## src/rtl/mips_pkg.sv

```systemverilog
// rtl/mips_pkg.sv - shared fetch-stage types and constants
package mips_pkg;

  typedef enum logic [1:0] {
    ST_FETCH   = 2'd0,
    ST_HOLD    = 2'd1,
    ST_DISCARD = 2'd2
  } fetch_state_e;

  localparam logic [31:0] NOP_INSTR        = 32'h0000_0000;
  localparam logic [31:0] DEFAULT_RESET_PC = 32'h0000_0000;

  function automatic logic [31:0] word_align(input logic [31:0] addr);
    return addr & ~32'h3;
  endfunction

endpackage

```

## src/rtl/if_hold_buf.sv

```systemverilog
// rtl/if_hold_buf.sv - {pc_four, instr} holding register for stalled fetches
module if_hold_buf (
  input  logic        clk,
  input  logic        rst,
  input  logic        ld,
  input  logic [63:0] d,
  output logic [63:0] q
);

  logic [63:0] data_q;
  logic [63:0] data_d;

  always_comb begin
    data_d = data_q;
    if (ld) data_d = d;
  end

  always_ff @(posedge clk or posedge rst) begin
    if (rst) data_q <= '0;
    else     data_q <= data_d;
  end

  assign q = data_q;

endmodule

```

## src/rtl/if_fetch.sv

```systemverilog
// rtl/if_fetch.sv - MIPS instruction-fetch stage: PC, imem handshake, stall and redirect handling
module if_fetch
  import mips_pkg::*;
#(
  parameter logic [31:0] RESET_PC = DEFAULT_RESET_PC
) (
  input  logic        clk,
  input  logic        rst,
  input  logic        pcwrite,
  input  logic        redirect,
  input  logic [31:0] redirect_pc,
  output logic        imem_req,
  output logic [31:0] imem_addr,
  input  logic        imem_ready,
  input  logic [31:0] imem_rdata,
  output logic [31:0] pc_four_1,
  output logic [31:0] instr_1,
  output logic        ifwrite,
  output logic        if_flush
);

  fetch_state_e state_q, state_d;
  logic [31:0]  pc_q, pc_d;
  logic [31:0]  tgt_q, tgt_d;
  logic         hold_ld;
  logic [63:0]  hold_q;
  logic [31:0]  pc_plus4;
  logic [31:0]  redir_al;
  logic         instr_valid;

  assign pc_plus4 = pc_q + 32'd4;
  assign redir_al = word_align(redirect_pc);

  if_hold_buf u_hold_buf (
    .clk (clk),
    .rst (rst),
    .ld  (hold_ld),
    .d   ({pc_plus4, imem_rdata}),
    .q   (hold_q)
  );

  always_comb begin
    state_d = state_q;
    pc_d    = pc_q;
    tgt_d   = tgt_q;
    hold_ld = 1'b0;
    case (state_q)
      ST_FETCH: begin
        if (redirect) begin
          if (imem_ready) begin
            pc_d = redir_al;
          end else begin
            tgt_d   = redir_al;
            state_d = ST_DISCARD;
          end
        end else if (imem_ready) begin
          if (pcwrite) begin
            pc_d = pc_plus4;
          end else begin
            hold_ld = 1'b1;
            state_d = ST_HOLD;
          end
        end
      end
      ST_HOLD: begin
        // pc_q still addresses the held instruction, so pc+4 is the fall-through
        if (redirect) begin
          pc_d    = redir_al;
          state_d = ST_FETCH;
        end else if (pcwrite) begin
          pc_d    = pc_plus4;
          state_d = ST_FETCH;
        end
      end
      ST_DISCARD: begin
        if (imem_ready) begin
          pc_d    = redirect ? redir_al : tgt_q;
          state_d = ST_FETCH;
        end else if (redirect) begin
          tgt_d = redir_al;
        end
      end
      default: begin
        state_d = ST_FETCH;
      end
    endcase
  end

  always_ff @(posedge clk or posedge rst) begin
    if (rst) begin
      state_q <= ST_FETCH;
      pc_q    <= RESET_PC;
      tgt_q   <= '0;
    end else begin
      state_q <= state_d;
      pc_q    <= pc_d;
      tgt_q   <= tgt_d;
    end
  end

  always_comb begin
    instr_valid = 1'b0;
    pc_four_1   = 32'h0;
    instr_1     = NOP_INSTR;
    case (state_q)
      ST_FETCH: instr_valid = imem_ready;
      ST_HOLD:  instr_valid = 1'b1;
      default:  instr_valid = 1'b0;
    endcase
    // outputs stay quiet while reset is held, even if memory answers
    if (rst) instr_valid = 1'b0;
    if (instr_valid) begin
      if (state_q == ST_HOLD) begin
        pc_four_1 = hold_q[63:32];
        instr_1   = hold_q[31:0];
      end else begin
        pc_four_1 = pc_plus4;
        instr_1   = imem_rdata;
      end
    end
  end

  assign imem_addr = pc_q;
  assign imem_req  = (state_q != ST_HOLD);
  assign ifwrite   = instr_valid & pcwrite & ~redirect;
  assign if_flush  = redirect & ~rst;

endmodule
```

## config.mk

```make
export PLATFORM = asap7
export DESIGN_NAME = if_fetch
export DESIGN_NICKNAME = d
export VERILOG_FILES = /design/src/rtl/mips_pkg.sv /design/src/rtl/if_hold_buf.sv /design/src/rtl/if_fetch.sv
export SDC_FILE = /design/constraint.sdc
export NUM_CORES = 1
export LEC_CHECK = 0
export BUFFER_PORTS_ARGS = -buffer_cell BUFx3_ASAP7_75t_R
export CORE_AREA = 1 1 17.3 17.5
export CORNER = TC
export DETAILED_ROUTE_END_ITERATION = 12
export DIE_AREA = 0 0 18.3 18.5
export GPL_ROUTABILITY_DRIVEN = 0
export PLACE_DENSITY = 0.67
export RECOVER_POWER = 25
export SLEW_MARGIN = 20
export SYNTH_ARGS = -nofsm -noshare
export SYNTH_HDL_FRONTEND = slang
export SYNTH_SLANG_ARGS = --single-unit
```

## constraint.sdc

```tcl
# times in ps, capacitances in fF
create_clock -name clk -period 1210 [get_ports clk]
set_clock_uncertainty 5 [all_clocks]
set_input_delay 121 -clock clk [delete_from_list [all_inputs] [get_ports clk]]
set_output_delay 121 -clock clk [all_outputs]
set_load 1 [all_outputs]
```

==> impl_metrics.toml, run 1 <==
[cts]
insertion_delay_ps = 85
cts.sinks = 130
post_cts_resized = 0
cts_buffers = 17
cts_hold_buf = 0
postCtsSetupBuffers = 0
tritoncts = "done"
cts-root-buf = "BUFx4"
clk_pin_slew_ps = 16
max-clock-path-buffers = 2
htreeDepth = 4

[synthesis]
avgSynthCellArea_um2 = 0.136
ys_warn_count = 1
ys_types = 35
synth_area_leaders = "DFFASRHQNx1 (42%), NAND2x1 (7.1%), NOR2x1 (5.8%)"
ys_seq_area_share_pct = 42.1
synth_ff_type = "DFFASRHQNx1"
netlist.area_leader.share_pct = 42.1
synth-async-reset-ratio_pct = 100
synthCells = 861
ys_seq_elements = 130
synth_area_um2 = 117
yosys.area.top_type = "DFFASRHQNx1"

[setup_path]
cp_max_fo = 73
rrSetupSlack_ps = 606
cp-end-kind = "output port"
cp_data_required_time_ps = 1084
arrival_ps = 771
path_class = "primary input to output port"
cp-start-kind = "primary input"

[timing]
rsz0062_at_grt = "false"
hold_viol = 0
setup_ws_ps = 313
worstMarginPinSlew_ps = 650
setup_viol = 0
slew_headroom_pct = -103
drv_slew = 74
holdWs_ps = 50.5
fin_tns_setup_ps = 0
final.period_utilization_pct = 74.1
fmax_ghz = 1.12
min_period_ps = 897

[floorplan]
start_util_pct = 44.4
rows = 60
core-area_um2 = 263
die-height_um = 18.5
fp.dieArea_um2 = 339
boundaryPins = 168
die_w_um = 18.3

[cells_and_area]
utilization_pct = 53.4
diodes = 0
layout_commonest_cell = "BUFx3"
multi_input_area_um2 = 59.0
fillCellCount = 1495
drive_above_1_share_pct = 33.3
nNetsFinal = 1175
mostFrequentLayoutCells = "BUFx3 (171), DFFASRHQNx1 (130), TIEHIx1 (130)"
register_area_um2 = 49.3
area_growth_pct = 20.1

[flow_run]
maxCapViolations = 1

[power_and_ir_drop]
ir_drop_mv = 1.12
total_power_mw = 0.454
p_leak_nw = 102
p_per_area_nw_per_um2 = 3230

[global_routing]
grt_pass1_vias = 7981
grt_pass1_wl_um = 4350
overflow = 0
grtUsageTotal_pct = 9.92
grt_max_degree = 78

[routing]
ant_nets = 0
drt_iter0_markers = 271
dr.pass1.iters = 4
vias = 9070
wl_per_cell_um = 2.30
drc = 0
routed_wirelength_um = 2840
viasPerCell = 7.33

[placed_design]
portBuffers = 165
placement.setup.worst_slack_ps = 559
place_hpwl_um = 1970

[status]
violations = "capacitance limit, slew limit"
outcome = "finished with violations"

[hold_path]
hp-class = "primary input to flop"
[power by group]
part	switching [mW]	total [mW]	internal, mW
Sequential	0.0307	0.182	0.151
Combinational	0.0664	0.143	0.0769
Clock	0.0558	0.129	0.0729
[per-stage QoR]
step / cells / area, µm²
5_1_grt: 1238 / 141
4_1_cts: 1238 / 141
2_1_floorplan: 990 / 123
6_report: 1238 / 141
3_3_place_gp: 1207 / 136
3_5_place_dp: 1207 / 136
[cell families (layout without fill, tap and decap cells)]
family | count (synthesis) | after routing | synth area share (%)
buffers and inverters | 146 | 274 | 7.44
DFF | 130 | 130 | 42.1
and+or+nand+nor | 311 | 311 | 24.0
other | 1 | 130 | 0.0374
xor gates and xnor gates | 18 | 18 | 2.47
AOI/OAI and AO/OA | 255 | 255 | 24.0
[synthesized netlist by cell type (all sizes together), types with 3 or more instances]
library cell,instances
AND2,26
AND3,30
AND4,6
AND5,4
AO21,74
AO22,16
AO221,10
AO222,3
AO32,11
AOI21,9
BUF,76
DFFASRHQN,130
INV,70
NAND2,95
NOR2,78
NOR3,3
OA21,60
OA211,46
OA22,3
OAI21,14
OAI22,3
OR2,8
OR3,36
OR4,20
OR5,5
XNOR2,17
[per-layer routing]
| metal | track usage [%] | routed length, µm | vias to the layer above | part of all wire (%) |
|---|---|---|---|---|
| M1 | - | - | 3340 | - |
| M2 | 25.9 | 1180 | 5080 | 41 |
| M3 | 18.1 | 1310 | 535 | 46 |
| M4 | 2.57 | 274 | 115 | 9.6 |
| M5 | 2.33 | 81 | 0 | 2.8 |
| M6 | 0 | 0 | 0 | 0 |
| M7 | 0 | 0 | - | 0 |
[registers in the layout (all words and copies together), names as in the netlist]
register,cells
state_q,2
u_hold_buf.q,64
tgt_q,32
imem_addr,32
[critical path, stage by stage]
cell    delay (ps)
BUFx2           17
INVx1          270
AND3x1         146
BUFx3           70
AND2x2          59
AO32x1          36
BUFx3           21
[worst paths after layout]
kind | endpoint | cells after the start | start
max in group asynchronous | imem_addr[24] | 3 | rst
worst min register to register | u_hold_buf.q[51] | 1 | u_hold_buf.q[51]
worst max register to register | u_hold_buf.q[51] | 6 | state_q[0]
min in group asynchronous | tgt_q[3] | 2 | rst
worst max-delay path | pc_four_1[27] | 7 | rst
worst min-delay path | tgt_q[28] | 2 | redirect_pc[28]
[layout make-up]
cell class                      count  share of cell area (%)
Clock buffer                       21                    2.88
Clock inverter                     10                   0.643
Inverter                           70                    2.18
Timing Repair Buffer              173                    10.7
Tap cell                          120                    2.49
Tie cell                          130                    4.04
Sequential cell                   130                    35.1
Multi-Input combinational cell    584                    42.0
Note: power is estimated with default switching activity, not from simulation.
==> run 2: changes to the inputs <==
--- a/config.mk
+++ b/config.mk
@@ -11,7 +11,7 @@
 export DETAILED_ROUTE_END_ITERATION = 12
 export DIE_AREA = 0 0 18.3 18.5
 export GPL_ROUTABILITY_DRIVEN = 0
-export PLACE_DENSITY = 0.67
+export PLACE_DENSITY = 0.7
 export RECOVER_POWER = 25
 export SLEW_MARGIN = 20
 export SYNTH_ARGS = -nofsm -noshare
==> constraint.sdc (replaced) <==
# times in ps, capacitances in fF
create_clock -name clk -period 780 [get_ports clk]
set_clock_uncertainty 5 [all_clocks]
set_input_delay 78 -clock clk [delete_from_list [all_inputs] [get_ports clk]]
set_output_delay 78 -clock clk [all_outputs]
set_load 1 [all_outputs]
==> impl_metrics.toml, run 2 (synthesized netlist as in run 1, its figures left out) <==
[status]
outcome = "finished with violations"
violations = "slew limit"

[setup_path]
arrival_ps = 554
path_class = "flop to output port"
critPathSlowestCell = "BUFx3"
cp_top_family = "buffers and inverters"
r2r_start = "imem_addr[2]"
critPathLaunch = "state_q[0]"
crit_buf_inv = 4
path_cells = "BUFx3 > INVx1 > AND2x2 > BUFx3 > NAND2x1 > OA211x2 > BUFx3"
cp_slowest_stage_delay_ps = 91
cp_max_fo = 58
cp_data_required_time_ps = 697
cp-end-kind = "output port"
cp-start-kind = "flop"
cpMostUsedCell = "BUFx3"

[timing]
setup_viol = 0
holdWs_ps = 7.87
fin_tns_setup_ps = 0
rsz0062_at_grt = "false"
drv_slew = 46
final.period_utilization_pct = 81.6
hold_viol = 0
fmax_ghz = 1.57
worstMarginPinSlew_ps = 413
min_period_ps = 637
slew_headroom_pct = -29.1

[cells_and_area]
nNetsFinal = 1184
stdcell_area_um2 = 142
diodes = 0
fillCellCount = 1430
layout_commonest_cell = "BUFx3"
area_growth_pct = 21.2
largest_reg_flops = 64
mostFrequentLayoutCells = "BUFx3 (172), DFFASRHQNx1 (130), TIEHIx1 (130)"
drive_above_1_share_pct = 33.9

[hold_path]
hp-class = "primary input to flop"
worstHoldStart = "redirect_pc[22]"

[placed_design]
place_hpwl_um = 1960
post_dp_cell_area_um2 = 136
portBuffers = 165

[routing]
dr.pass1.iters = 5
ant_nets = 0
routed_wirelength_um = 2810
viasPerCell = 7.35
vias = 9174
drt_iter0_markers = 285
wl_per_cell_um = 2.25
drc = 0

[cts]
cts.sinks = 130
max-clock-path-buffers = 2
htreeDepth = 4
insertion_delay_ps = 84
clk_pin_slew_ps = 16
tritoncts = "done"
cts-root-buf = "BUFx4"
postCtsSetupBuffers = 0
cts_buffers = 17
post_cts_resized = 0
cts_hold_buf = 0

[global_routing]
grt_max_degree = 89
grtUsageTotal_pct = 9.68
overflow = 0
grt_pass1_vias = 7788
grt_pass1_wl_um = 4220

[power_and_ir_drop]
ir_drop_mv = 1.71
p_per_area_nw_per_um2 = 4980
p_leak_nw = 105

[floorplan]
rows = 60
fp.dieArea_um2 = 339
die-height_um = 18.5
boundaryPins = 168
start_util_pct = 44.4
core-area_um2 = 263
die_w_um = 18.3

[flow_run]
maxCapViolations = 0
==> run 2: changes by cell type in the layout (fill, tap and decap cells not counted) <==
cell    change
INVx5       +1
BUFx3       +1
BUFx6f      +7
BUFx8       +3
BUFx2       +1
INVx3       +1
INVx4       -2
BUFx10      -2
==> run 2: final cells by class <==
| type | instances | area (µm²) | share of cell area, % |
|---|---|---|---|
| Inverter | 70 | 3.06 | 2.16 |
| Clock buffer | 22 | 4.17 | 2.94 |
| Timing Repair Buffer | 182 | 16.3 | 11.5 |
| Clock inverter | 10 | 0.904 | 0.637 |
| Multi-Input combinational cell | 584 | 59.0 | 41.6 |
| Tap cell | 120 | 3.50 | 2.47 |
| Sequential cell | 130 | 49.3 | 34.7 |
| Tie cell | 130 | 5.69 | 4.01 |
==> run 2: final timing paths <==
kind,end,slack [ps],cells past startpoint
worst max-delay path,instr_1[12],143,7
worst min-delay path,tgt_q[22],8,2
worst max register to register,imem_addr[22],327,5
worst min register to register,tgt_q[19],51,1
max in group asynchronous,state_q[1],314,4
min in group asynchronous,tgt_q[3],87,2
==> run 2: power by group <==
group          internal [mW]  total [mW]  switching (mW)
combinational          0.120       0.224           0.103
sequential             0.235       0.282          0.0472
clock                  0.115       0.201          0.0859
==> run 2: stage by stage <==
step	power (mW)	setup slack, ps	util, %	instances
6_report	0.707	143	53.9	1248
5_1_grt	0.729	125	53.9	1248
2_1_floorplan	0.450	25.6	-	990
4_1_cts	0.708	146	53.7	1243
3_3_place_gp	0.505	241	51.8	1211
3_5_place_dp	0.507	238	51.8	1211
==> run 2: metal layers <==
| metal | vias to the layer above | routed length (µm) | global-route usage [%] |
|---|---|---|---|
| M1 | 3359 | - | - |
| M2 | 5032 | 1100 | 24.9 |
| M3 | 666 | 1290 | 17.4 |
| M4 | 117 | 324 | 2.98 |
| M5 | 0 | 92 | 2.61 |
| M6 | 0 | 0 | 0 |
| M7 | - | 0 | 0 |
==> run 3: changes to the inputs <==
--- a/config.mk
+++ b/config.mk
@@ -5,13 +5,14 @@
 export SDC_FILE = /design/constraint.sdc
 export NUM_CORES = 1
 export LEC_CHECK = 0
+export ABC_AREA = 1
 export BUFFER_PORTS_ARGS = -buffer_cell BUFx3_ASAP7_75t_R
-export CORE_AREA = 1 1 17.3 17.5
+export CORE_AREA = 1 1 17.6 17.8
 export CORNER = TC
 export DETAILED_ROUTE_END_ITERATION = 12
-export DIE_AREA = 0 0 18.3 18.5
+export DIE_AREA = 0 0 18.6 18.8
 export GPL_ROUTABILITY_DRIVEN = 0
-export PLACE_DENSITY = 0.7
+export PLACE_DENSITY = 0.67
 export RECOVER_POWER = 25
 export SLEW_MARGIN = 20
 export SYNTH_ARGS = -nofsm -noshare
==> constraint.sdc (replaced) <==
# times in ps, capacitances in fF
create_clock -name clk -period 640 [get_ports clk]
set_clock_uncertainty 5 [all_clocks]
set_input_delay 64 -clock clk [delete_from_list [all_inputs] [get_ports clk]]
set_output_delay 64 -clock clk [all_outputs]
set_load 1 [all_outputs]
==> impl_metrics.toml, run 3 <==
[setup_path]
critPathSlowestCell = "DFFASRHQNx1"
r2r_end = "imem_addr[13]"
arrival_ps = 455
rrSetupSlack_ps = 233
r2r_start = "state_q[0]"
cp-end-kind = "output port"
cp_slowest_stage_delay_ps = 79
cp_max_fo = 40
cp-start-kind = "flop"
cpMostUsedCell = "INVx2"
cp_data_required_time_ps = 571
path_cells = "INVx2 > NOR2x1 > INVx2 > AND3x1 > BUFx3 > INVx2 > AO21x1 > AOI21x1 > BUFx3"
path_class = "flop to output port"
reg2regPathDepth = 7

[synthesis]
synth_ff_type = "DFFASRHQNx1"
synthCells = 902
synth_area_um2 = 122
avgSynthCellArea_um2 = 0.135
ys_types = 32
ys_seq_area_share_pct = 40.6
synth.most_common_cell = "NOR2x1"
synth_area_leaders = "DFFASRHQNx1 (41%), NOR2x1 (10%), NAND2x1 (7.8%)"
yosys.area.top_type = "DFFASRHQNx1"
ys_top_cells_by_count = "NOR2x1 (141), DFFASRHQNx1 (130), NAND2x1 (109)"
ys_warn_count = 1
ys_seq_elements = 130
synth-async-reset-ratio_pct = 100
netlist.area_leader.share_pct = 40.6

[power_and_ir_drop]
p_leak_nw = 108
ir_drop_mv = 2.36
p_sw_share_pct = 35.7
p_switching_mw = 0.310
seq_power_share_pct = 38.8
clkPwrFrac_pct = 28.2
p_int_mw = 0.559
p_per_area_nw_per_um2 = 5760
p_comb_share_pct = 33.0

[timing]
slew_headroom_pct = -83.1
setup_viol = 0
fin_tns_setup_ps = 0
drv_slew = 131
min_period_ps = 524
hold_viol = 0
worstMarginPinSlew_ps = 586
rsz0062_at_grt = "false"
holdWs_ps = 3.89
final.period_utilization_pct = 81.8
setup_ws_ps = 116
fmax_ghz = 1.91

[placed_design]
place_hpwl_um = 2000
post-place-cells = 1272
placement.setup.worst_slack_ps = 214
portBuffers = 165

[cts]
tritoncts = "done"
insertion_delay_ps = 85
cts_buffers = 17
max-clock-path-buffers = 2
htreeDepth = 4
cts.sinks = 130
cts-root-buf = "BUFx4"
post_cts_resized = 0
clk_pin_slew_ps = 15

[floorplan]
fp.dieArea_um2 = 350
rows = 61
start_util_pct = 44.7
boundaryPins = 168
die_w_um = 18.6
die-height_um = 18.8
core-area_um2 = 272

[global_routing]
overflow = 0
grt_pass1_vias = 8280
grt_max_degree = 131
grtUsageTotal_pct = 9.74
use_m2_pct = 24.5
use_m4_pct = 2.84
use_m3_pct = 18.1
grt-busiest-layer = "M2"
grt_pass1_wl_um = 4340

[hold_path]
hold_path_end = "state_q[0]"
worstHoldStart = "pcwrite"
hp-class = "primary input to flop"
hold_depth = 3

[cells_and_area]
largest_reg_flops = 64
drive_above_1_share_pct = 31.5
mostFrequentLayoutCells = "BUFx3 (172), NOR2x1 (141), DFFASRHQNx1 (130), TIEHIx1 (130), NAND2x1 (109)"
layout_commonest_cell = "BUFx3"
diodes = 0
nNetsFinal = 1299
stdcell_count = 1365
area_growth_pct = 24.3

[routing]
routed_wirelength_um = 2790
vias = 9182
drt_iter0_markers = 272
drc = 0
wl_per_cell_um = 2.04
dr.pass1.iters = 4
viasPerCell = 6.73
ant_nets = 0

[status]
violations = "capacitance limit, slew limit"
outcome = "finished with violations"

[flow_run]
maxCapViolations = 1
==> run 3: worst max-delay path: cells and delay by family, from the launching register on <==
kind	cells	cell delay, ps
DFF	1	79
AOI/OAI and AO/OA	2	56
and+or+nand+nor	2	43
buffers and inverters	5	172
==> run 3: what timing repair did <==
item	4_1_cts	5_1_grt
hold endpoints to repair	62	2
setup buffers	0	0
hold buffers	60	1
==> run 3: worst max-delay path by stage <==
| stage | start | endpoint | slack (ps) | cells after the start |
|---|---|---|---|---|
| 2_1_floorplan | rst | pc_four_1[13] | 154 | 6 |
| 3_3_place_gp | state_q[0] | pc_four_1[23] | 214 | 9 |
| 3_5_place_dp | state_q[0] | pc_four_1[23] | 214 | 9 |
| 4_1_cts | state_q[0] | pc_four_1[23] | 123 | 9 |
| 5_1_grt | state_q[0] | pc_four_1[23] | 97 | 9 |
| 6_report | state_q[0] | pc_four_1[23] | 116 | 9 |
==> run 3: metal layers <==
layer	wire (µm)	part of all wire, %	vias up
M1	-	-	3489
M2	1150	41	5101
M3	1260	45	497
M4	272	9.8	95
M5	103	3.7	0
M6	0	0	0
M7	0	0	-
==> run 3: cell families (layout without fill, tap and decap cells) <==
family                    after synthesis  after routing  synth area share (%)
DFF                                   130            130                  40.6
buffers and inverters                 140            352                  6.85
AOI/OAI and AO/OA                     285            285                  25.5
xor gates and xnor gates               14             14                  1.86
other                                   1            130                0.0360
and+or+nand+nor                       332            332                  25.2
==> run 3: cell type report <==
type | instances | area (µm²)
Clock buffer | 22 | 4.14
Clock inverter | 10 | 0.919
Fill cell | 1542 | 121
Inverter | 84 | 3.82
Multi-Input combinational cell | 631 | 63.9
Sequential cell | 130 | 49.3
Tap cell | 122 | 3.56
Tie cell | 130 | 5.69
Timing Repair Buffer | 236 | 19.8
==> run 3: power by group through the flow <==
stage | clock network (mW) | logic (mW) | registers, mW
after CTS | 0.248 | 0.288 | 0.337
after global placement | 0 | 0.278 | 0.340
after detailed placement | 0 | 0.280 | 0.342
after floorplan | 0 | 0.216 | 0.335
after global routing | 0.256 | 0.302 | 0.342
final | 0.245 | 0.287 | 0.338
==> run 3: metrics by stage <==
step	cell area [µm²]	utilization, %	power [mW]
after floorplan	127	-	0.551
after global placement	142	52.1	0.619
after detailed placement	142	52.1	0.622
after CTS	151	55.5	0.873
after global routing	151	55.5	0.900
final	151	55.5	0.870
